--- src/rtl/mux_rr_arbiter.sv ---
// Round-robin burst arbiter that shares one 8:1 32-bit multiplexer between eight
// valid/ready requesters and presents the selected word as a single output stream.

module multiplexer (
  input  logic [31:0] data0,
  input  logic [31:0] data1,
  input  logic [31:0] data2,
  input  logic [31:0] data3,
  input  logic [31:0] data4,
  input  logic [31:0] data5,
  input  logic [31:0] data6,
  input  logic [31:0] data7,
  input  logic [2:0]  selectLine,
  output logic [31:0] Output
);
  always_comb begin
    case (selectLine)
      3'd0:    Output = data0;
      3'd1:    Output = data1;
      3'd2:    Output = data2;
      3'd3:    Output = data3;
      3'd4:    Output = data4;
      3'd5:    Output = data5;
      3'd6:    Output = data6;
      default: Output = data7;
    endcase
  end
endmodule

module mux_rr_arbiter #(
  parameter int MAX_BURST = 4,
  parameter int CNT_W     = 8
) (
  input  logic        clk,
  input  logic        rst_n,
  input  logic [7:0]  reqValid,
  input  logic [31:0] data0,
  input  logic [31:0] data1,
  input  logic [31:0] data2,
  input  logic [31:0] data3,
  input  logic [31:0] data4,
  input  logic [31:0] data5,
  input  logic [31:0] data6,
  input  logic [31:0] data7,
  output logic [7:0]  reqReady,
  output logic        outValid,
  input  logic        outReady,
  output logic [31:0] outData,
  output logic [2:0]  selectLine,
  output logic [7:0]  grant,
  output logic        busy
);
  typedef enum logic {IDLE, GRANT} state_t;

  state_t           state_q, state_d;
  logic [2:0]       sel_q, sel_d;
  logic [2:0]       ptr_q, ptr_d;
  logic [7:0]       grant_q, grant_d;
  logic [CNT_W-1:0] cnt_q, cnt_d;

  logic [2:0] win;
  logic       win_vld;
  logic       beat;
  logic       last_beat;

  multiplexer u_mux (
    .data0(data0), .data1(data1), .data2(data2), .data3(data3),
    .data4(data4), .data5(data5), .data6(data6), .data7(data7),
    .selectLine(sel_q), .Output(outData)
  );

  // Scan from the farthest offset down so the requester closest to ptr wins.
  always_comb begin
    win     = '0;
    win_vld = 1'b0;
    for (int k = 7; k >= 0; k--) begin
      if (reqValid[ptr_q + 3'(k)]) begin
        win     = ptr_q + 3'(k);
        win_vld = 1'b1;
      end
    end
  end

  assign outValid   = (state_q == GRANT) && reqValid[sel_q];
  assign beat       = outValid && outReady;
  assign reqReady   = grant_q & {8{beat}};
  assign last_beat  = (cnt_q == CNT_W'(MAX_BURST - 1));
  assign selectLine = sel_q;
  assign grant      = grant_q;
  assign busy       = (state_q == GRANT);

  always_comb begin
    state_d = state_q;
    sel_d   = sel_q;
    ptr_d   = ptr_q;
    grant_d = grant_q;
    cnt_d   = cnt_q;
    case (state_q)
      IDLE: begin
        if (win_vld) begin
          state_d = GRANT;
          sel_d   = win;
          grant_d = 8'(1) << win;
          cnt_d   = '0;
        end
      end
      default: begin
        // A dropped request and a final beat release the same way: one bubble, ptr past holder.
        if (!reqValid[sel_q] || (beat && last_beat)) begin
          state_d = IDLE;
          ptr_d   = sel_q + 3'd1;
          grant_d = '0;
          cnt_d   = '0;
        end else if (beat) begin
          cnt_d = cnt_q + CNT_W'(1);
        end
      end
    endcase
  end

  always_ff @(posedge clk or negedge rst_n) begin
    if (!rst_n) begin
      state_q <= IDLE;
      sel_q   <= '0;
      ptr_q   <= '0;
      grant_q <= '0;
      cnt_q   <= '0;
    end else begin
      state_q <= state_d;
      sel_q   <= sel_d;
      ptr_q   <= ptr_d;
      grant_q <= grant_d;
      cnt_q   <= cnt_d;
    end
  end
endmodule
--- config.mk ---
export PLATFORM = asap7
export DESIGN_NAME = mux_rr_arbiter
export DESIGN_NICKNAME = d
export VERILOG_FILES = /design/src/rtl/mux_rr_arbiter.sv
export SDC_FILE = /design/constraint.sdc
export NUM_CORES = 1
export LEC_CHECK = 0
export BUFFER_PORTS_ARGS = -buffer_cell BUFx2_ASAP7_75t_R
export CORE_ASPECT_RATIO = 0.75
export CORE_MARGIN = 3
export CORE_UTILIZATION = 39
export CORNER = TC
export DETAILED_ROUTE_END_ITERATION = 12
export HOLD_SLACK_MARGIN = 3.0
export PLACE_DENSITY = 0.8
export SLEW_MARGIN = 25
export SYNTH_ARGS = -nofsm -noshare
export SYNTH_HDL_FRONTEND = slang
export SYNTH_SLANG_ARGS = --single-unit
--- constraint.sdc ---
# times in ps, capacitances in fF
create_clock -name clk -period 390 [get_ports clk]
set_input_delay 39 -clock clk [delete_from_list [all_inputs] [get_ports clk]]
set_output_delay 39 -clock clk [all_outputs]
set_load 0.5 [all_outputs]
--- asap7_excerpts/config.mk ---
# From asap7/config.mk (excerpt)
# A value set with ?= is a default, which the design's own settings replace.
export DONT_USE_CELLS          = *x1p*_ASAP7* *xp*_ASAP7*
export DONT_USE_CELLS          += SDF* ICG*
export IO_PLACER_H             ?= M4
export IO_PLACER_V             ?= M5
export MIN_ROUTING_LAYER       ?= M2
export MIN_CLK_ROUTING_LAYER   ?= M4
export MAX_ROUTING_LAYER       ?= M7
--- asap7_excerpts/tech.lef ---
# From asap7/lef/asap7_tech_1x_201209.lef (excerpt)
LAYER M2
  TYPE ROUTING ;
  DIRECTION HORIZONTAL ;
  WIDTH 0.018 ;
  PITCH 0.045 0.036 ;
END M2
LAYER M3
  TYPE ROUTING ;
  DIRECTION VERTICAL ;
  PITCH 0.036 ;
  WIDTH 0.018 ;
END M3
LAYER M4
  TYPE ROUTING ;
  DIRECTION HORIZONTAL ;
  PITCH 0.048 ;
  WIDTH 0.024 ;
END M4
LAYER M5
  TYPE ROUTING ;
  DIRECTION VERTICAL ;
  PITCH 0.048 ;
  WIDTH 0.024 ;
END M5
LAYER M6
  TYPE ROUTING ;
  DIRECTION HORIZONTAL ;
  PITCH 0.064 ;
  WIDTH 0.032 ;
END M6
LAYER M7
  TYPE ROUTING ;
  DIRECTION VERTICAL ;
  PITCH 0.064 ;
  WIDTH 0.032 ;
  TYPE ROUTING ;
  DIRECTION VERTICAL ;
END M7
# From asap7/lef/asap7sc7p5t_28_R_1x_220121a.lef (excerpt)
SITE asap7sc7p5t
  CLASS CORE ;
  SIZE 0.054 BY 0.270 ;
END asap7sc7p5t
--- asap7_excerpts/setRC.tcl ---
# From asap7/setRC.tcl (excerpt)
# Resistance in kohm and capacitance in fF, per um of wire. Final timing uses extracted values instead.
set_layer_rc -layer M2 -resistance 4.62311E-02 -capacitance 1.84542E-01
set_layer_rc -layer M3 -resistance 3.63251E-02 -capacitance 1.53955E-01
set_layer_rc -layer M4 -resistance 2.03083E-02 -capacitance 1.89434E-01
set_layer_rc -layer M5 -resistance 1.93005E-02 -capacitance 1.71593E-01
set_layer_rc -layer M6 -resistance 1.18619E-02 -capacitance 1.76146E-01
set_layer_rc -layer M7 -resistance 1.25311E-02 -capacitance 1.47030E-01
set_wire_rc -signal -resistance 3.23151E-02 -capacitance 1.73323E-01
set_wire_rc -clock -resistance 5.13971E-02 -capacitance 1.44549E-01
--- asap7_excerpts/cells.lib ---
/* An excerpt, not the whole library; the values are those that the flow read. It holds, for a
   selection of cell families, the type with the most instances after synthesis of the first run. It
   also covers part of the worst setup path after layout of the first run. Delay tables are given
   for some arcs of that path, cut to the rows and columns near its slews and loads. Where several
   tables fit an arc's edges, the slowest sets its delay; tables that set no delay on this path are
   left out. The other tables are samples, cut to their first index points. Units and nominal
   conditions, the same in each file, are given once. Everything else is left out. */
/* asap7/lib/NLDM/asap7sc7p5t_AO_RVT_TT_nldm_211120.lib.gz */
library (asap7sc7p5t_AO_RVT_TT_nldm_211120) {
  delay_model : table_lookup;
  capacitive_load_unit (1,ff);
  leakage_power_unit : "1pW";
  time_unit : "1ps";
  voltage_unit : "1V";
  nom_temperature : 25;
  nom_voltage : 0.7;
  operating_conditions (PVT_0P7V_25C) {
    process : 1;
    temperature : 25;
    voltage : 0.7;
  }
  power_lut_template (power_template_7x7_x1) {
    variable_1 : input_transition_time;
    variable_2 : total_output_net_capacitance;
  }
  cell (AO32x1_ASAP7_75t_R) {
    area : 0.11664;
    leakage_power () {
      value : 118.948;
    }
    pin (Y) {
      direction : output;
      function : "(A1 * A2 * A3) + (B1 * B2)";
      internal_power () {
        related_pin : "B2";
        when : "(!A1 * !A2 * !A3 * B1)";
        rise_power (power_template_7x7_x1) {
          index_1 ("5, 10, 20");
          index_2 ("0.72, 1.44");
          values ( \
            "0.102733, 0.106459", \
            "0.100209, 0.103892", \
            "0.0963359, 0.0990869" \
          );
        }
      }
    }
    pin (A1) {
      direction : input;
      capacitance : 0.502399;
    }
    pin (A2) {
      direction : input;
      capacitance : 0.416872;
    }
    pin (A3) {
      direction : input;
      capacitance : 0.465327;
    }
    pin (B1) {
      direction : input;
      capacitance : 0.443051;
    }
    pin (B2) {
      direction : input;
      capacitance : 0.401133;
    }
  }
}
/* asap7/lib/NLDM/asap7sc7p5t_INVBUF_RVT_TT_nldm_220122.lib.gz */
library (asap7sc7p5t_INVBUF_RVT_TT_nldm_211120) {
  lu_table_template (delay_template_7x7_x1) {
    variable_1 : input_net_transition;
    variable_2 : total_output_net_capacitance;
  }
  cell (BUFx2_ASAP7_75t_R) {
    area : 0.0729;
    leakage_power () {
      value : 136.426;
    }
    pin (Y) {
      direction : output;
      function : "A";
    }
    pin (A) {
      direction : input;
      capacitance : 0.534279;
    }
  }
  cell (BUFx6f_ASAP7_75t_R) {
    area : 0.1458;
    pin (Y) {
      direction : output;
      function : "A";
      timing () {
        related_pin : "A";
        timing_sense : positive_unate;
        timing_type : combinational;
        cell_fall (delay_template_7x7_x1) {
          index_1 ("20, 40, 80, 160");
          index_2 ("5.76, 11.52");
          values ( \
            "23.4789, 27.2467", \
            "29.6023, 33.501", \
            "38.1133, 42.1747", \
            "49.6562, 54.0969" \
          );
        }
      }
    }
    pin (A) {
      direction : input;
      capacitance : 1.20287;
    }
  }
}
/* asap7/lib/NLDM/asap7sc7p5t_SEQ_RVT_TT_nldm_220123.lib */
library (asap7sc7p5t_SEQ_RVT_TT_nldm_220123) {
  lu_table_template (delay_template_7x7) {
    variable_1 : input_net_transition;
    variable_2 : total_output_net_capacitance;
  }
  cell (DFFASRHQNx1_ASAP7_75t_R) {
    area : 0.37908;
    pin (QN) {
      direction : output;
      function : "IQN";
      timing () {
        related_pin : "CLK";
        timing_sense : non_unate;
        timing_type : rising_edge;
        cell_fall (delay_template_7x7) {
          index_1 ("20, 40, 80");
          index_2 ("2.88, 5.76, 11.52");
          values ( \
            "72.3062, 85.7377, 107.359", \
            "77.9739, 91.4094, 113.046", \
            "86.1947, 99.6339, 121.274" \
          );
        }
      }
    }
    pin (CLK) {
      direction : input;
      capacitance : 0.462899;
    }
    pin (D) {
      direction : input;
      capacitance : 0.561679;
    }
    pin (RESETN) {
      direction : input;
      capacitance : 0.73979;
    }
    pin (SETN) {
      direction : input;
      capacitance : 1.07945;
    }
    ff (IQN,IQNN) {
      clear : "!SETN";
      clocked_on : "CLK";
      next_state : "!D";
      preset : "!RESETN";
    }
  }
}
/* asap7/lib/NLDM/asap7sc7p5t_SIMPLE_RVT_TT_nldm_211120.lib.gz */
library (asap7sc7p5t_SIMPLE_RVT_TT_nldm_211120) {
  lu_table_template (delay_template_7x7_x1) {
    variable_1 : input_net_transition;
    variable_2 : total_output_net_capacitance;
  }
  power_lut_template (power_template_7x7_x1) {
    variable_1 : input_transition_time;
    variable_2 : total_output_net_capacitance;
  }
  cell (AND4x1_ASAP7_75t_R) {
    area : 0.10206;
    pin (Y) {
      direction : output;
      function : "(A * B * C * D)";
      timing () {
        related_pin : "C";
        timing_sense : positive_unate;
        timing_type : combinational;
        cell_fall (delay_template_7x7_x1) {
          index_1 ("10, 20, 40");
          index_2 ("1.44, 2.88");
          values ( \
            "20.0304, 24.949", \
            "23.5052, 28.4402", \
            "29.1958, 34.2099" \
          );
        }
      }
    }
    pin (A) {
      direction : input;
      capacitance : 0.59462;
    }
    pin (B) {
      direction : input;
      capacitance : 0.552521;
    }
    pin (C) {
      direction : input;
      capacitance : 0.549304;
    }
    pin (D) {
      direction : input;
      capacitance : 0.567779;
    }
  }
  cell (NAND2x2_ASAP7_75t_R) {
    area : 0.1458;
    pin (Y) {
      direction : output;
      function : "(!A) + (!B)";
      timing () {
        related_pin : "A";
        timing_sense : negative_unate;
        timing_type : combinational;
        cell_rise (delay_template_7x7_x1) {
          index_1 ("10, 20");
          index_2 ("1.44, 2.88");
          values ( \
            "12.0015, 14.9962", \
            "15.6461, 18.69" \
          );
        }
      }
    }
    pin (A) {
      direction : input;
      capacitance : 1.92205;
    }
    pin (B) {
      direction : input;
      capacitance : 2.03952;
    }
  }
  cell (OR3x1_ASAP7_75t_R) {
    area : 0.08748;
    pin (Y) {
      direction : output;
      function : "(A) + (B) + (C)";
      timing () {
        related_pin : "C";
        timing_sense : positive_unate;
        timing_type : combinational;
        cell_fall (delay_template_7x7_x1) {
          index_1 ("5, 10, 20, 40");
          index_2 ("1.44, 2.88");
          values ( \
            "31.5357, 37.4773", \
            "32.6708, 38.621", \
            "34.7543, 40.6799", \
            "38.4776, 44.4442" \
          );
        }
      }
    }
    pin (A) {
      direction : input;
      capacitance : 0.591509;
    }
    pin (B) {
      direction : input;
      capacitance : 0.553062;
    }
    pin (C) {
      direction : input;
      capacitance : 0.553348;
    }
  }
  cell (OR4x1_ASAP7_75t_R) {
    area : 0.10206;
    leakage_power () {
      value : 88.8269;
    }
    pin (Y) {
      direction : output;
      function : "(A) + (B) + (C) + (D)";
      internal_power () {
        related_pin : "D";
        rise_power (power_template_7x7_x1) {
          index_1 ("5, 10");
          index_2 ("0.72, 1.44, 2.88");
          values ( \
            "0.0961952, 0.100153, 0.1036", \
            "0.0931204, 0.0968892, 0.100507" \
          );
        }
      }
    }
    pin (A) {
      direction : input;
      capacitance : 0.596175;
    }
    pin (B) {
      direction : input;
      capacitance : 0.551855;
    }
    pin (C) {
      direction : input;
      capacitance : 0.547777;
    }
    pin (D) {
      direction : input;
      capacitance : 0.567232;
    }
  }
  cell (XNOR2x2_ASAP7_75t_R) {
    area : 0.16038;
    pin (Y) {
      direction : output;
      function : "(A * B) + (!A * !B)";
      timing () {
        related_pin : "A";
        timing_sense : negative_unate;
        timing_type : combinational;
        when : "!B";
        cell_fall (delay_template_7x7_x1) {
          index_1 ("20, 40, 80");
          index_2 ("1.44, 2.88");
          values ( \
            "38.5392, 42.1549", \
            "43.2003, 46.8208", \
            "49.7252, 53.332" \
          );
        }
      }
    }
    pin (A) {
      direction : input;
      capacitance : 0.972655;
    }
    pin (B) {
      direction : input;
      capacitance : 0.940348;
    }
  }
  cell (XOR2x2_ASAP7_75t_R) {
    area : 0.16038;
    pin (Y) {
      direction : output;
      function : "(A * !B) + (!A * B)";
      timing () {
        related_pin : "A";
        timing_sense : negative_unate;
        timing_type : combinational;
        when : "B";
        cell_rise (delay_template_7x7_x1) {
          index_1 ("10, 20, 40");
          index_2 ("1.44, 2.88");
          values ( \
            "33.7981, 37.603", \
            "37.0541, 40.8184", \
            "42.2355, 46.0374" \
          );
        }
      }
    }
    pin (A) {
      direction : input;
      capacitance : 0.920837;
    }
    pin (B) {
      direction : input;
      capacitance : 0.972031;
    }
  }
}
After elaboration in Yosys (flattened, before gate mapping)
Cells that the tools add are included.
{"block": "word_totals", "reg_bits": 23, "latchBits": 0, "mem_bits_rw": 0, "mem_bits_ro": 0, "input_bits": 267, "output_inout_bits": 53, "mem_count": 0}
{"block": "classes", "addsub": 9, "n_mul": 0, "div": 0, "order_cmp": 9, "eq_ne": 9, "n_shift": 1, "mux": 45, "bitwise_logic": 2, "n_reduce_logical": 11}
{"operator": "$pmux 32 s7", "count": 1}
{"operator": "$mux 8", "count": 7}
{"operator": "$lt 3x4->1 const B", "count": 9}
{"operator": "$bmux 1 s3", "count": 9}
{"operator": "$mux 3", "count": 8}
{"operator": "$mux 1", "count": 20}
{"operator": "$add 3x3->3 const B", "count": 4}
{"operator": "$eq 3x3->1 const B", "count": 3}
{"operator": "$add 8x1->8 const B", "count": 1}
{"operator": "$and 8x8->8", "count": 1}
{"operator": "$eq 8x2->1 const B", "count": 1}
{"operator": "$reduce_and 2->1", "count": 4}
{"operator": "$shl 1x3->8 const A", "count": 1}
{"operator": "$add 3x1->3 const B", "count": 2}
{"operator": "$add 3x2->3 const B", "count": 2}
{"operator": "$eq 3x2->1 const B", "count": 2}
{"operator": "$eq 3x1->1 const B", "count": 1}
{"operator": "$logic_and 1x1->1", "count": 3}
{"operator": "$logic_not 3->1", "count": 1}
{"operator": "$ne 3x1->1 const B", "count": 1}
{"operator": "$ne 2x1->1 const B", "count": 1}
{"operator": "$reduce_bool 2->1", "count": 1}
{"operator": "$logic_not 1->1", "count": 1}
{"operator": "$logic_or 1x1->1", "count": 1}
{"operator": "$not 1->1", "count": 1}

Longest topological paths before layout
Gate-level depths: netlist of the first run.
{"block": "logic_depth", "depth_word": 14, "ltp_mapped": 11, "ltp_nobuf": 9}

Modules after synthesis
A second synthesis of the first run with hierarchy kept.
{"block": "unflattened", "hier_cells": 585, "area_unflattened_um2": 63.161}
{"mod": "multiplexer", "n_inst": 1, "cells_each": 338, "area_per_inst_um2": 31.886, "seq_area_each_um2": 0.000}
{"mod": "mux_rr_arbiter", "n_inst": 1, "cells_each": 247, "area_per_inst_um2": 31.274, "seq_area_each_um2": 8.719}

Worst setup path after synthesis of the first run
No wires, ideal clock.
{"block": "synth_timing", "path_kind": "reg2reg", "startpoint": "register ptr_q[0]", "endpoint": "register cnt_q[7]", "setup_time_ps": 18.5, "arrival_ps": 407.4, "required_ps": 371.5, "setup_slack_ps": -35.9, "path_stages_with_launch": 10, "n_path_buf": 1, "synth_period_minus_slack_ps": 425.9, "path_cell_list": "DFFASRHQNx1 -> BUFx2 -> OA211x2 -> OR3x1 -> AND4x1 -> AND5x1 -> OR4x1 -> OR4x1 -> XOR2x2 -> AND2x4"}
{"block": "synth_via", "elab_chain_len": 13, "word_cells_on_any_way": 33}
{"item": "start, declared", "line_no": "57", "rtl": "logic [2:0] ptr_q, ptr_d;"}
{"item": "start signal, assigned", "line_no": "131", "rtl": "ptr_q <= ptr_d;"}
{"item": "$add 3x3->3", "line_no": "77", "rtl": "if (reqValid[ptr_q + 3'(k)]) begin"}
{"item": "$bmux 1 s3", "line_no": "77"}
{"item": "$mux 1 (implied by the code)", "line_no": "77"}
{"item": "$mux 1 (7 in series)", "line_no": "77"}
{"item": "$mux 1 *", "line_no": "77"}
{"item": "$reduce_bool 2->1 (no line) *"}
{"item": "$reduce_and 2->1 (no line) *"}
{"item": "end signal, assigned", "line_no": "133", "rtl": "cnt_q <= cnt_d;"}
{"item": "end, declared", "line_no": "59", "rtl": "logic [CNT_W-1:0] cnt_q, cnt_d;"}
Mark *: on every way between the ends. The rest lies on a longest branch, timed or not. The select of a mux whose other input is x is not followed.
A chain may end at the register's enable or synchronous reset.

Worst setup path after layout of the first run
{"block": "layout_timing", "startpoint": "register ptr_q[1]", "endpoint": "register cnt_q[7]"}
Same word-level chain as after synthesis.

Use of the excerpt's cells after synthesis of the first run
{"cell": "AO32x1", "count": 111, "area_um2": 12.947}
{"cell": "BUFx2", "count": 45, "area_um2": 3.280}
{"cell": "OR4x1", "count": 35, "area_um2": 3.572}
{"cell": "OR3x1", "count": 25, "area_um2": 2.187}
{"cell": "DFFASRHQNx1", "count": 23, "area_um2": 8.719}
{"cell": "AND4x1", "count": 8, "area_um2": 0.816}
{"cell": "XNOR2x2", "count": 6, "area_um2": 0.962}
{"cell": "XOR2x2", "count": 4, "area_um2": 0.642}
{"cell": "BUFx6f", "count": 1, "area_um2": 0.146}
{"cell": "NAND2x2", "count": 1, "area_um2": 0.146}
{"cell": "other types (29)", "count": 201, "area_um2": 19.873}
{"cell": "total", "count": 460, "area_um2": 53.290}

Cell delays on the worst setup path of the routed design of the first run
With extracted wires. A load is pins plus wire; the timer also models wire resistance, so a delay can differ from the table's value at that load.
{"block": "layout_path_start", "path_kind": "reg2reg", "launch_clock_arrival_ps": 54.1}
{"cell": "DFFASRHQNx1", "pins": "CLK -> QN", "edges": "rise -> fall", "wire_delay_in_ps": 0.0, "input_slew_ps": 26.0, "load_cap_fF": 4.08, "arc_delay_ps": 79.4, "t_out_ps": 133.4}
{"cell": "BUFx6f", "pins": "A -> Y", "edges": "fall -> fall", "wire_delay_in_ps": 0.4, "input_slew_ps": 47.9, "load_cap_fF": 8.76, "arc_delay_ps": 32.9, "t_out_ps": 166.7}
{"cell": "NAND2x2", "pins": "A -> Y", "edges": "fall -> rise", "wire_delay_in_ps": 0.7, "input_slew_ps": 17.0, "load_cap_fF": 2.85, "arc_delay_ps": 17.4, "t_out_ps": 184.8}
{"cell": "XNOR2x2", "pins": "A -> Y", "edges": "rise -> fall", "wire_delay_in_ps": 0.2, "input_slew_ps": 20.3, "load_cap_fF": 1.98, "arc_delay_ps": 39.9, "t_out_ps": 225.0}
{"cell": "OR3x1", "pins": "C -> Y", "edges": "fall -> fall", "wire_delay_in_ps": 0.1, "input_slew_ps": 14.0, "load_cap_fF": 1.85, "arc_delay_ps": 35.1, "t_out_ps": 260.2}
{"cell": "AND4x1", "pins": "C -> Y", "edges": "fall -> fall", "wire_delay_in_ps": 0.2, "input_slew_ps": 20.1, "load_cap_fF": 1.51, "arc_delay_ps": 23.7, "t_out_ps": 284.1}
{"cell": "AND5x1", "pins": "D -> Y", "edges": "fall -> fall", "wire_delay_in_ps": 0.2, "input_slew_ps": 14.0, "load_cap_fF": 1.93, "arc_delay_ps": 29.2, "t_out_ps": 313.5}
{"cell": "OR4x1", "pins": "C -> Y", "edges": "fall -> fall", "wire_delay_in_ps": 0.3, "input_slew_ps": 17.5, "load_cap_fF": 1.26, "arc_delay_ps": 41.6, "t_out_ps": 355.4}
{"cell": "OR4x1", "pins": "C -> Y", "edges": "fall -> fall", "wire_delay_in_ps": 0.1, "input_slew_ps": 18.3, "load_cap_fF": 1.60, "arc_delay_ps": 43.4, "t_out_ps": 398.9}
{"cell": "XOR2x2", "pins": "A -> Y", "edges": "fall -> rise", "wire_delay_in_ps": 0.1, "input_slew_ps": 20.7, "load_cap_fF": 1.04, "arc_delay_ps": 36.2, "t_out_ps": 435.2}
{"cell": "AND2x4", "pins": "B -> Y", "edges": "rise -> rise", "wire_delay_in_ps": 0.1, "input_slew_ps": 11.1, "load_cap_fF": 0.70, "arc_delay_ps": 17.8, "t_out_ps": 453.1}
{"block": "layout_capture", "arrival_ps": 453.1, "required_ps": 427.4, "setup_slack_ps": -25.8}

==> impl_metrics.env, run 1 <==
export IMPL_rsz0062_at_grt="yes"
export IMPL_synth_most_common_cell="AO32x1"
export IMPL_top_usage_layer="M2"
export IMPL_clock_sinks=23
export IMPL_synth_largest_area_cell="AO32x1"
export IMPL_grt_max_degree=58
export IMPL_yosysSeqAreaShare=0.1636
export IMPL_use_m4=0.1061
export IMPL_dieArea_sq_um=314.4
export IMPL_core_sq_um=130.7
export IMPL_fin_area_sq_um=84.93
export IMPL_syn_inst=460
export IMPL_via_count=7782
export IMPL_die_y_um=16.12
export IMPL_cp_arrival_ps=453
export IMPL_violations="setup timing"
export IMPL_reg2reg_to="cnt_q[7]"
export IMPL_netlist_area_sq_um=53.29
export IMPL_ys_types=39
export IMPL_cts_clk_slew_worst_paths_ps=26
export IMPL_clk_path_buf_depth=2
export IMPL_path_buf_inv=1
export IMPL_wl_per_cell_um=3.714
export IMPL_leakage_nw=72.42
export IMPL_place_gp_congestion=0.6592
export IMPL_netlist_area_leader_share=0.2430
export IMPL_vdd_ir_drop_max_mv=6.592
export IMPL_yosys_warnings=1
export IMPL_final_util=0.6498
export IMPL_crit_start="ptr_q[1]"
export IMPL_hp_class="in2async"
export IMPL_htreeDepth=1
export IMPL_dpl_hpwl_um=2939
export IMPL_setup_viol=17
export IMPL_rows=36
export IMPL_post_dp_cell_area_sq_um=81.65
export IMPL_power_per_cell_area_mw_per_mm2=19270
export IMPL_start_util=0.4077
export IMPL_synth_avg_cell_area_sq_um=0.1158
export IMPL_port_buffers=319
export IMPL_drc=0
export IMPL_layout_drive_gt1_share=0.5769
export IMPL_io_pins=320
export IMPL_die_w_um=19.50
export IMPL_post_route_min_period_ps=415.8
export IMPL_outcome="finished, violations left"
export IMPL_cp_num_cells=10
export IMPL_syn_to_final_growth_pct=59.37
export IMPL_track_usage=0.1181
export IMPL_antenna_left=0
export IMPL_drt_iter0_markers=266
export IMPL_postLayoutSetupSlackWorst_ps=-25.75
export IMPL_dp_slack_ps=-22.49
export IMPL_r2r_start="ptr_q[1]"
export IMPL_crit_family="simple AND/OR/NAND/NOR gates"
export IMPL_root_buffer="BUFx4"
export IMPL_reg2reg_slack_ps=-26
export IMPL_ff2ff_path_depth=10
export IMPL_worst_slew_pin_slew_ps=103.8
export IMPL_setup_worst_path_end="cnt_q[7]"
export IMPL_clock_skew_ps=4.390
export IMPL_cp_cell_sequence="BUFx6f -> NAND2x2 -> XNOR2x2 -> OR3x1 -> AND4x1 -> AND5x1 -> OR4x1 -> OR4x1 -> XOR2x2 -> AND2x4"
export IMPL_clock_latency_ps=54
export IMPL_tritoncts="built"
export IMPL_hold_violations=0
export IMPL_fin_nets=1107
export IMPL_grt_use_m2=0.1925
export IMPL_critical_path_most_common_cell="OR4x1"
export IMPL_cp_end_kind="register"
export IMPL_fin_crit_sh=1.066
export IMPL_ys_ff_latch=23
export IMPL_path_class="reg2reg"
export IMPL_use_m3=0.1666
export IMPL_cp_max_fo=7
export IMPL_max_freq_mhz=2405
export IMPL_via_per_inst=8.542
export IMPL_slew_headroom=0.6756
export IMPL_netlist_top_cells_count="111 x AO32x1, 45 x BUFx2, 35 x OR4x1, 28 x INVx1"
export IMPL_grt_pass1_vias=6875
export IMPL_critPathLaunchType="register"
export IMPL_synthTopCellsByArea="AO32x1 24%, DFFASRHQNx1 16%, OR4x1 6.7%"
export IMPL_critPathMaxStageDelay_ps=79
export IMPL_final_max_slew_viol_count=0
export IMPL_grt_pass1_wl_um=4500
export IMPL_slowest_stage="DFFASRHQNx1"
export IMPL_async_flop_share=1.000
export IMPL_first_pass_iters=4
export IMPL_required_ps=427
export IMPL_grt_ovfl_total=0
export IMPL_synthFlopType="DFFASRHQNx1"
export IMPL_cts_buffers_inserted=3
export IMPL_diodes=0
export IMPL_wirelength_um=3383
export IMPL_cap_violations=0
state kept, by name, summed over array words and instances, names as in the netlist:
register	flops
cnt_q	8
ptr_q	3
busy	1
grant	8
selectLine	3
where the power goes:
| part | leakage, nW | switching [mW] | internal, mW | total [mW] |
|---|---|---|---|---|
| registers | 3.63 | 0.0194 | 0.0871 | 0.106 |
| logic | 68.4 | 0.714 | 0.779 | 1.49 |
| clock network | 0.426 | 0.0208 | 0.0165 | 0.0374 |
| total | 72.4 | 0.754 | 0.883 | 1.64 |
metrics by stage:
step	TNS [ps]	power (mW)	instances	hold slack, ps
2_1_floorplan	-60.25	1.051	482	17.84
3_5_place_dp	-277.5	1.490	889	57.94
6_report	-309.3	1.637	911	13.23
5_1_grt	-439.5	1.692	911	14.00
4_1_cts	-182.9	1.565	898	14.11
3_3_place_gp	-115.3	1.471	889	57.68
worst register-to-register path, stage by stage (launching register included):
cell and delay (ps):
DFFASRHQNx1 79, BUFx6f 33, NAND2x2 18, XNOR2x2 40, OR3x1 35, AND4x1 24
AND5x1 29, OR4x1 42, OR4x1 44, XOR2x2 36, AND2x4 18
layout make-up:
cell class | count | area, sq um
Multi-Input combinational cell | 358 | 39.92
Tie cell | 23 | 1.006
Inverter | 29 | 1.312
Sequential cell | 23 | 8.719
Fill cell | 719 | 45.77
Clock buffer | 4 | 0.3791
Timing Repair Buffer | 402 | 31.49
Tap cell | 72 | 2.100
cells by family (layout without fill, tap and decap cells):
kind of cell,after synthesis,after routing,share of synthesized area
AOI/OAI and AO/OA,193,193,0.4304
and+or+nand+nor,155,155,0.2780
buffers and inverters,78,435,0.09713
DFF,23,23,0.1636
xor gates and xnor gates,10,10,0.03010
other,1,23,0.0008208
how the worst min path moves through the flow:
| stage | startpoint | endpoint | slack (ps) | cells past startpoint |
|---|---|---|---|---|
| 2_1_floorplan | rst_n | busy | 18 | 0 |
| 3_3_place_gp | grant[4] | grant[4] | 58 | 1 |
| 3_5_place_dp | grant[6] | grant[6] | 58 | 1 |
| 4_1_cts | rst_n | grant[6] | 14 | 2 |
| 5_1_grt | rst_n | grant[6] | 14 | 2 |
| 6_report | rst_n | grant[4] | 13 | 2 |
placed cells by master (no fill, tap or decap), types with 2 or more instances in the layout:
cell         instances
AND3x4               2
DFFASRHQNx1         23
AOI21x1              5
BUFx3               66
AO221x1              3
XNOR2x2              6
INVx1               26
AND2x2              21
OAI22x1              6
OR4x1               35
OR3x1               25
TIEHIx1             23
OA21x2               8
AND5x1               2
AO22x1              18
BUFx6f              14
AO21x1              12
NAND2x2              2
NOR2x1              10
BUFx2              320
OR2x2                2
BUFx4                4
AND2x4               2
INVx2                3
XOR2x2               4
NAND2x1             24
AND4x1               8
AO32x1             111
AND3x1              14
NOR3x1               4
OAI21x1              3
OA211x2             22
routing by layer:
layer  vias to the layer above  wire length (um)
M4                         297               770
M3                        1039              1113
M2                        3792               798
M6                           0                 7
M7                           -                 0
M1                        2648                 -
M5                           6               693
repair_timing:
action,4_1_cts,5_1_grt
resized for setup,23,21
pin swaps,2,24
cloned,1,3
setup endpoints to repair,48,48
setup buffers,3,10
hold endpoints to repair,23,0
hold buffers,1,0
Note: power is estimated with default switching activity, not from simulation.
==> run 2: changes to the inputs <==
==> constraint.sdc (replaced) <==
# times in ps, capacitances in fF
create_clock -name clk -period 390 [get_ports clk]
set_input_delay 78 -clock clk [delete_from_list [all_inputs] [get_ports clk]]
set_output_delay 78 -clock clk [all_outputs]
set_load 0.5 [all_outputs]
==> impl_metrics.env, run 2 (synthesis results as in run 1) <==
export IMPL_die_y_um=16.12
export IMPL_slowest_stage="DFFASRHQNx1"
export IMPL_place_gp_congestion=0.6614
export IMPL_critPathLaunchType="register"
export IMPL_via_count=7967
export IMPL_crit_family="simple AND/OR/NAND/NOR gates"
export IMPL_cp_num_cells=10
export IMPL_r2r_start="ptr_q[1]"
export IMPL_wirelength_um=3581
export IMPL_max_freq_mhz=2403
export IMPL_clock_latency_ps=55
export IMPL_track_usage=0.1273
export IMPL_syn_to_final_growth_pct=70.81
export IMPL_critical_path_most_common_cell="OR4x1"
export IMPL_reg2reg_slack_ps=-26
export IMPL_final_max_slew_viol_count=0
export IMPL_grt_use_m2=0.2135
export IMPL_path_buf_inv=1
export IMPL_drt_m2_wl_um=814
export IMPL_vdd_ir_drop_max_mv=8.462
export IMPL_grt_pass1_vias=7212
export IMPL_hold_violations=0
export IMPL_root_buffer="BUFx4"
export IMPL_port_buffers=319
export IMPL_top_usage_layer="M2"
export IMPL_first_pass_iters=4
export IMPL_grt_max_degree=56
export IMPL_layout_common_cells="279 x BUFx2, 116 x BUFx3, 111 x AO32x1, 35 x OR4x1, 33 x BUFx6f"
export IMPL_use_m3=0.1830
export IMPL_crit_start="ptr_q[1]"
export IMPL_post_route_min_period_ps=416.2
export IMPL_setup_viol=58
export IMPL_cts_buffers_inserted=3
export IMPL_outcome="finished, violations left"
export IMPL_clk_path_buf_depth=2
export IMPL_start_util=0.4077
export IMPL_cap_violations=0
export IMPL_slew_headroom=0.6857
export IMPL_power_per_cell_area_mw_per_mm2=20020
export IMPL_dpl_hpwl_um=2896
export IMPL_via_per_inst=8.422
export IMPL_total_power_mw=1.822
export IMPL_diodes=0
export IMPL_postLayoutSetupSlackWorst_ps=-26.23
export IMPL_cp_end_kind="register"
export IMPL_critPathMaxStageDelay_ps=83
export IMPL_grt_ovfl_total=0
export IMPL_wl_m4_um=882
export IMPL_drc=0
export IMPL_die_w_um=19.50
export IMPL_worst_slew_pin_slew_ps=100.6
export IMPL_antenna_left=0
export IMPL_clock_sinks=23
export IMPL_htreeDepth=1
export IMPL_tritoncts="built"
export IMPL_cp_max_fo=8
export IMPL_reg2reg_to="cnt_q[7]"
export IMPL_cp_arrival_ps=455
export IMPL_wl_per_cell_um=3.785
export IMPL_regArea_sq_um=8.719
export IMPL_wl_m3_um=1186
export IMPL_fin_nets=1142
export IMPL_violations="setup timing"
export IMPL_fin_crit_sh=1.067
export IMPL_path_class="reg2reg"
export IMPL_leakage_nw=84.20
export IMPL_dp_slack_ps=-18.03
export IMPL_multi_input_area_sq_um=40.15
export IMPL_rsz0062_at_grt="yes"
export IMPL_cp_cell_sequence="BUFx3 -> NAND2x1 -> OA211x2 -> OR3x1 -> AND4x1 -> AND5x1 -> OR4x1 -> OR4x1 -> XOR2x2 -> AND2x4"
export IMPL_cts_clk_slew_worst_paths_ps=27
export IMPL_dieArea_sq_um=314.4
export IMPL_clock_skew_ps=4.226
export IMPL_final_util=0.6965
export IMPL_required_ps=429
export IMPL_fillers=658
export IMPL_rows=36
export IMPL_core_sq_um=130.7
export IMPL_ff2ff_path_depth=10
export IMPL_grt_pass1_wl_um=4845
export IMPL_io_pins=320
export IMPL_final_common_cell="BUFx2"
export IMPL_use_m4=0.1159
export IMPL_layout_drive_gt1_share=0.6030
export IMPL_hp_class="in2async"
export IMPL_drt_iter0_markers=237
export IMPL_setup_worst_path_end="cnt_q[7]"
[run 2: changes by cell type in the layout (fill, tap and decap cells not counted), moves of 2 or more]
cell	before	now
AND3x1	14	12
BUFx3	66	116
AND2x2	21	17
AND2x4	2	6
BUFx12f	0	5
AO22x2	0	6
AO22x1	18	12
BUFx2	320	279
BUFx6f	14	33
[run 2: worst min-delay path by stage]
| stage | endpoint | slack, ps |
|---|---|---|
| finish | grant[5] | 35 |
| global route | grant[3] | 37 |
| CTS | grant[5] | 35 |
| detailed placement | grant[0] | 59 |
| global placement | grant[4] | 58 |
| floorplan | grant[2] | 55 |
[run 2: area by class of cell]
cell class                      count  share of cell area
Multi-Input combinational cell    358              0.4411
Inverter                           29             0.01522
Clock buffer                        4            0.005606
Sequential cell                    23             0.09579
Timing Repair Buffer              437              0.4081
Tap cell                           72             0.02307
Tie cell                           23             0.01105
[run 2: per-layer routing]
| metal | vias to the layer above | part of all wire |
|---|---|---|
| M6 | 0 | 0.0017 |
| M5 | 13 | 0.19 |
| M4 | 338 | 0.25 |
| M2 | 3799 | 0.23 |
| M3 | 1098 | 0.33 |
| M7 | - | 0 |
| M1 | 2719 | - |
[run 2: power breakdown]
| part | internal, mW | switching [mW] | total, mW |
|---|---|---|---|
| logic | 0.915 | 0.755 | 1.67 |
| clock network | 0.0247 | 0.0228 | 0.0475 |
| registers | 0.0871 | 0.0185 | 0.106 |
[run 2: worst reg2reg max path, stage by stage (launching register included)]
cell and delay (ps):
DFFASRHQNx1 83, BUFx3 37, NAND2x1 13, OA211x2 41, OR3x1 35, AND4x1 24
AND5x1 29, OR4x1 42, OR4x1 43, XOR2x2 36, AND2x4 18
[run 2: timing repair]
action,CTS,global route
hold buffers,0,0
pin swaps,61,28
endpoints found under the setup margin,56,59
setup buffers,25,0
gates resized for setup,128,9
gates cloned,20,0
[run 2: per-stage QoR]
stage | instances | hold slack (ps) | setup TNS [ps] | cell area, sq um
2_1_floorplan | 482 | 55.22 | -60.25 | 54.33
3_3_place_gp | 897 | 57.81 | -98.33 | 82.64
3_5_place_dp | 897 | 58.65 | -200.1 | 82.64
4_1_cts | 946 | 35.43 | -592.4 | 90.72
5_1_grt | 946 | 36.87 | -1318 | 91.02
6_report | 946 | 34.72 | -809.1 | 91.02
==> run 3: changes to the inputs <==
--- a/config.mk
+++ b/config.mk
@@ -8,7 +8,7 @@
 export BUFFER_PORTS_ARGS = -buffer_cell BUFx2_ASAP7_75t_R
 export CORE_ASPECT_RATIO = 0.75
 export CORE_MARGIN = 3
-export CORE_UTILIZATION = 39
+export CORE_UTILIZATION = 41
 export CORNER = TC
 export DETAILED_ROUTE_END_ITERATION = 12
 export HOLD_SLACK_MARGIN = 3.0
@@ -16,4 +16,6 @@
 export SLEW_MARGIN = 25
 export SYNTH_ARGS = -nofsm -noshare
 export SYNTH_HDL_FRONTEND = slang
+export SYNTH_HIERARCHICAL = 1
+export SYNTH_MINIMUM_KEEP_SIZE = 0
 export SYNTH_SLANG_ARGS = --single-unit
==> impl_metrics.env, run 3 <==
export IMPL_outcome="finished, violations left"
export IMPL_violations="setup timing"
export IMPL_vdd_ir_drop_max_mv=6.062
export IMPL_cts_hold_buf=0
export IMPL_drc=0
export IMPL_cp_cell_sequence="INVx2 -> AND2x6 -> BUFx4f -> AO32x1 -> OR4x1 -> BUFx3"
export IMPL_synthFlopType="DFFASRHQNx1"
export IMPL_dpl_hpwl_um=2774
export IMPL_via_per_inst=7.909
export IMPL_fin_nets=1222
export IMPL_final_util=0.6535
export IMPL_core_sq_um=146.3
export IMPL_tritoncts="built"
export IMPL_yosysSeqAreaShare=0.1380
export IMPL_synth_largest_area_cell="DFFASRHQNx1"
export IMPL_grt_ovfl_total=0
export IMPL_fin_crit_sh=1.092
export IMPL_hold_violations=0
export IMPL_grt_max_degree=50
export IMPL_slowest_stage="DFFASRHQNx1"
export IMPL_power_per_cell_area_mw_per_mm2=18560
export IMPL_path_class="reg2out"
export IMPL_netlist_area_leader_share=0.1380
export IMPL_die_w_um=20.33
export IMPL_place_gp_congestion=0.5892
export IMPL_hp_class="in2async"
export IMPL_antenna_left=0
export IMPL_required_ps=312
export IMPL_cp_end_kind="output port"
export IMPL_layout_common_cells="282 x BUFx2, 92 x BUFx3, 76 x AND3x1, 72 x AO21x1, 71 x AND2x2"
export IMPL_wirelength_um=3345
export IMPL_dieArea_sq_um=340.5
export IMPL_clock_skew_ps=2.917
export IMPL_io_pins=320
export IMPL_first_pass_iters=4
export IMPL_leakage_nw=85.84
export IMPL_layout_drive_gt1_share=0.5860
export IMPL_post_route_min_period_ps=425.9
export IMPL_max_freq_mhz=2348
export IMPL_die_y_um=16.75
export IMPL_grt_pass1_wl_um=4549
export IMPL_cp_arrival_ps=348
export IMPL_synth_avg_cell_area_sq_um=0.1080
export IMPL_finalSetupTns_ps=-1207
export IMPL_via_count=8146
export IMPL_drt_iter0_markers=263
export IMPL_clock_latency_ps=53
export IMPL_setup_viol=53
export IMPL_htreeDepth=1
export IMPL_worst_slew_pin_slew_ps=104.2
export IMPL_final_common_cell="BUFx2"
export IMPL_root_buffer="BUFx4"
export IMPL_clock_sinks=23
export IMPL_track_usage=0.1083
export IMPL_reg2reg_to="cnt_q[6]"
export IMPL_diodes=0
export IMPL_clk_path_buf_depth=2
export IMPL_yosys_warnings=33
export IMPL_async_flop_share=1.000
export IMPL_netlist_area_sq_um=63.16
export IMPL_crit_start="selectLine[1]"
export IMPL_postLayoutSetupSlackWorst_ps=-35.86
export IMPL_rows=38
export IMPL_syn_inst=585
export IMPL_synthTopCellsByArea="DFFASRHQNx1 14%, AO32x1 12%, AND3x1 11%"
export IMPL_ff2ff_path_depth=11
export IMPL_cts_buffers_inserted=3
export IMPL_r2r_start="ptr_q[1]"
export IMPL_slew_headroom=0.6745
export IMPL_wl_per_cell_um=3.248
export IMPL_start_util=0.4318
export IMPL_final_max_slew_viol_count=0
export IMPL_dp_cells=1001
export IMPL_cp_max_fo=49
export IMPL_synth_most_common_cell="AND3x1"
export IMPL_netlist_top_cells_count="79 x AND3x1, 72 x AND2x2, 72 x AO21x1, 67 x AO32x1, 42 x BUFx2"
export IMPL_finalNonFillerCells=1030
export IMPL_cts_clk_slew_worst_paths_ps=24
export IMPL_cap_violations=0
export IMPL_rsz0062_at_grt="yes"
export IMPL_critPathMaxStageDelay_ps=76
export IMPL_grt_pass1_vias=7060
export IMPL_setup_worst_path_end="outData[16]"
export IMPL_ys_types=40
export IMPL_reg2reg_slack_ps=-11
export IMPL_port_buffers=319
export IMPL_syn_to_final_growth_pct=51.34
export IMPL_ys_ff_latch=23
export IMPL_critPathLaunchType="register"
==> run 3: area by class of cell <==
cell class	instances	area (sq um)
well taps	76	2.216
fillers	885	50.68
clock buffers	4	0.3791
repair buffers	398	32.62
multi-input cells	473	48.89
inverters	32	1.662
repair inverters	1	0.1021
flip-flops and latches	23	8.719
tie cells	23	1.006
==> run 3: timing repair <==
item	CTS	global route
pin swaps	57	34
resized for setup	63	33
setup buffers	11	6
gates cloned	4	4
endpoints found under the setup margin	42	55
==> run 3: cells by family (layout without fill, tap and decap cells) <==
group,Yosys count,in the layout,synth area share
AOI/OAI and AO/OA,204,204,0.3566
xor gates and xnor gates,10,10,0.02539
buffers and inverters,91,435,0.1078
DFF,23,23,0.1380
other,1,23,0.0006925
and+or+nand+nor,256,259,0.3714
==> run 3: worst max-delay path, delay by kind of cell (launching register included) <==
family / cells / cell delay, ps
and+or+nand+nor: 2 / 79
buffers and inverters: 3 / 82
AOI/OAI and AO/OA: 1 / 33
DFF: 1 / 76
==> run 3: metrics by stage <==
stage          hold WS, ps  cell area, sq um  setup slack (ps)  power (mW)
2_1_floorplan        55.14             64.18             2.110       1.207
3_3_place_gp         57.52             90.15            -6.722       1.557
3_5_place_dp         59.14             90.15            -9.273       1.566
4_1_cts              36.18             93.66            -29.72       1.709
5_1_grt              35.06             95.59            -41.20       1.846
6_report             33.90             95.59            -35.86       1.774
==> run 3: where the power goes <==
| group | total, mW | switching (mW) | internal (mW) |
|---|---|---|---|
| sequential | 0.0993 | 0.0166 | 0.0826 |
| combinational | 1.64 | 0.774 | 0.864 |
| clock | 0.0372 | 0.0207 | 0.0165 |
| total | 1.77 | 0.811 | 0.963 |
==> run 3: worst min path at each step <==
stage             start        to
2_1_floorplan  grant[0]  grant[0]
3_3_place_gp   grant[4]  grant[4]
3_5_place_dp   grant[4]  grant[4]
4_1_cts           rst_n  grant[6]
5_1_grt           rst_n  grant[6]
6_report          rst_n  grant[6]
==> run 3: per-layer routing <==
metal	vias up	GRT usage	wire (um)
M7	-	0	0
M6	6	0	0
M5	8	0.07769	434
M4	213	0.06392	647
M3	946	0.1768	1254
M2	4031	0.2215	1008
M1	2942	-	-
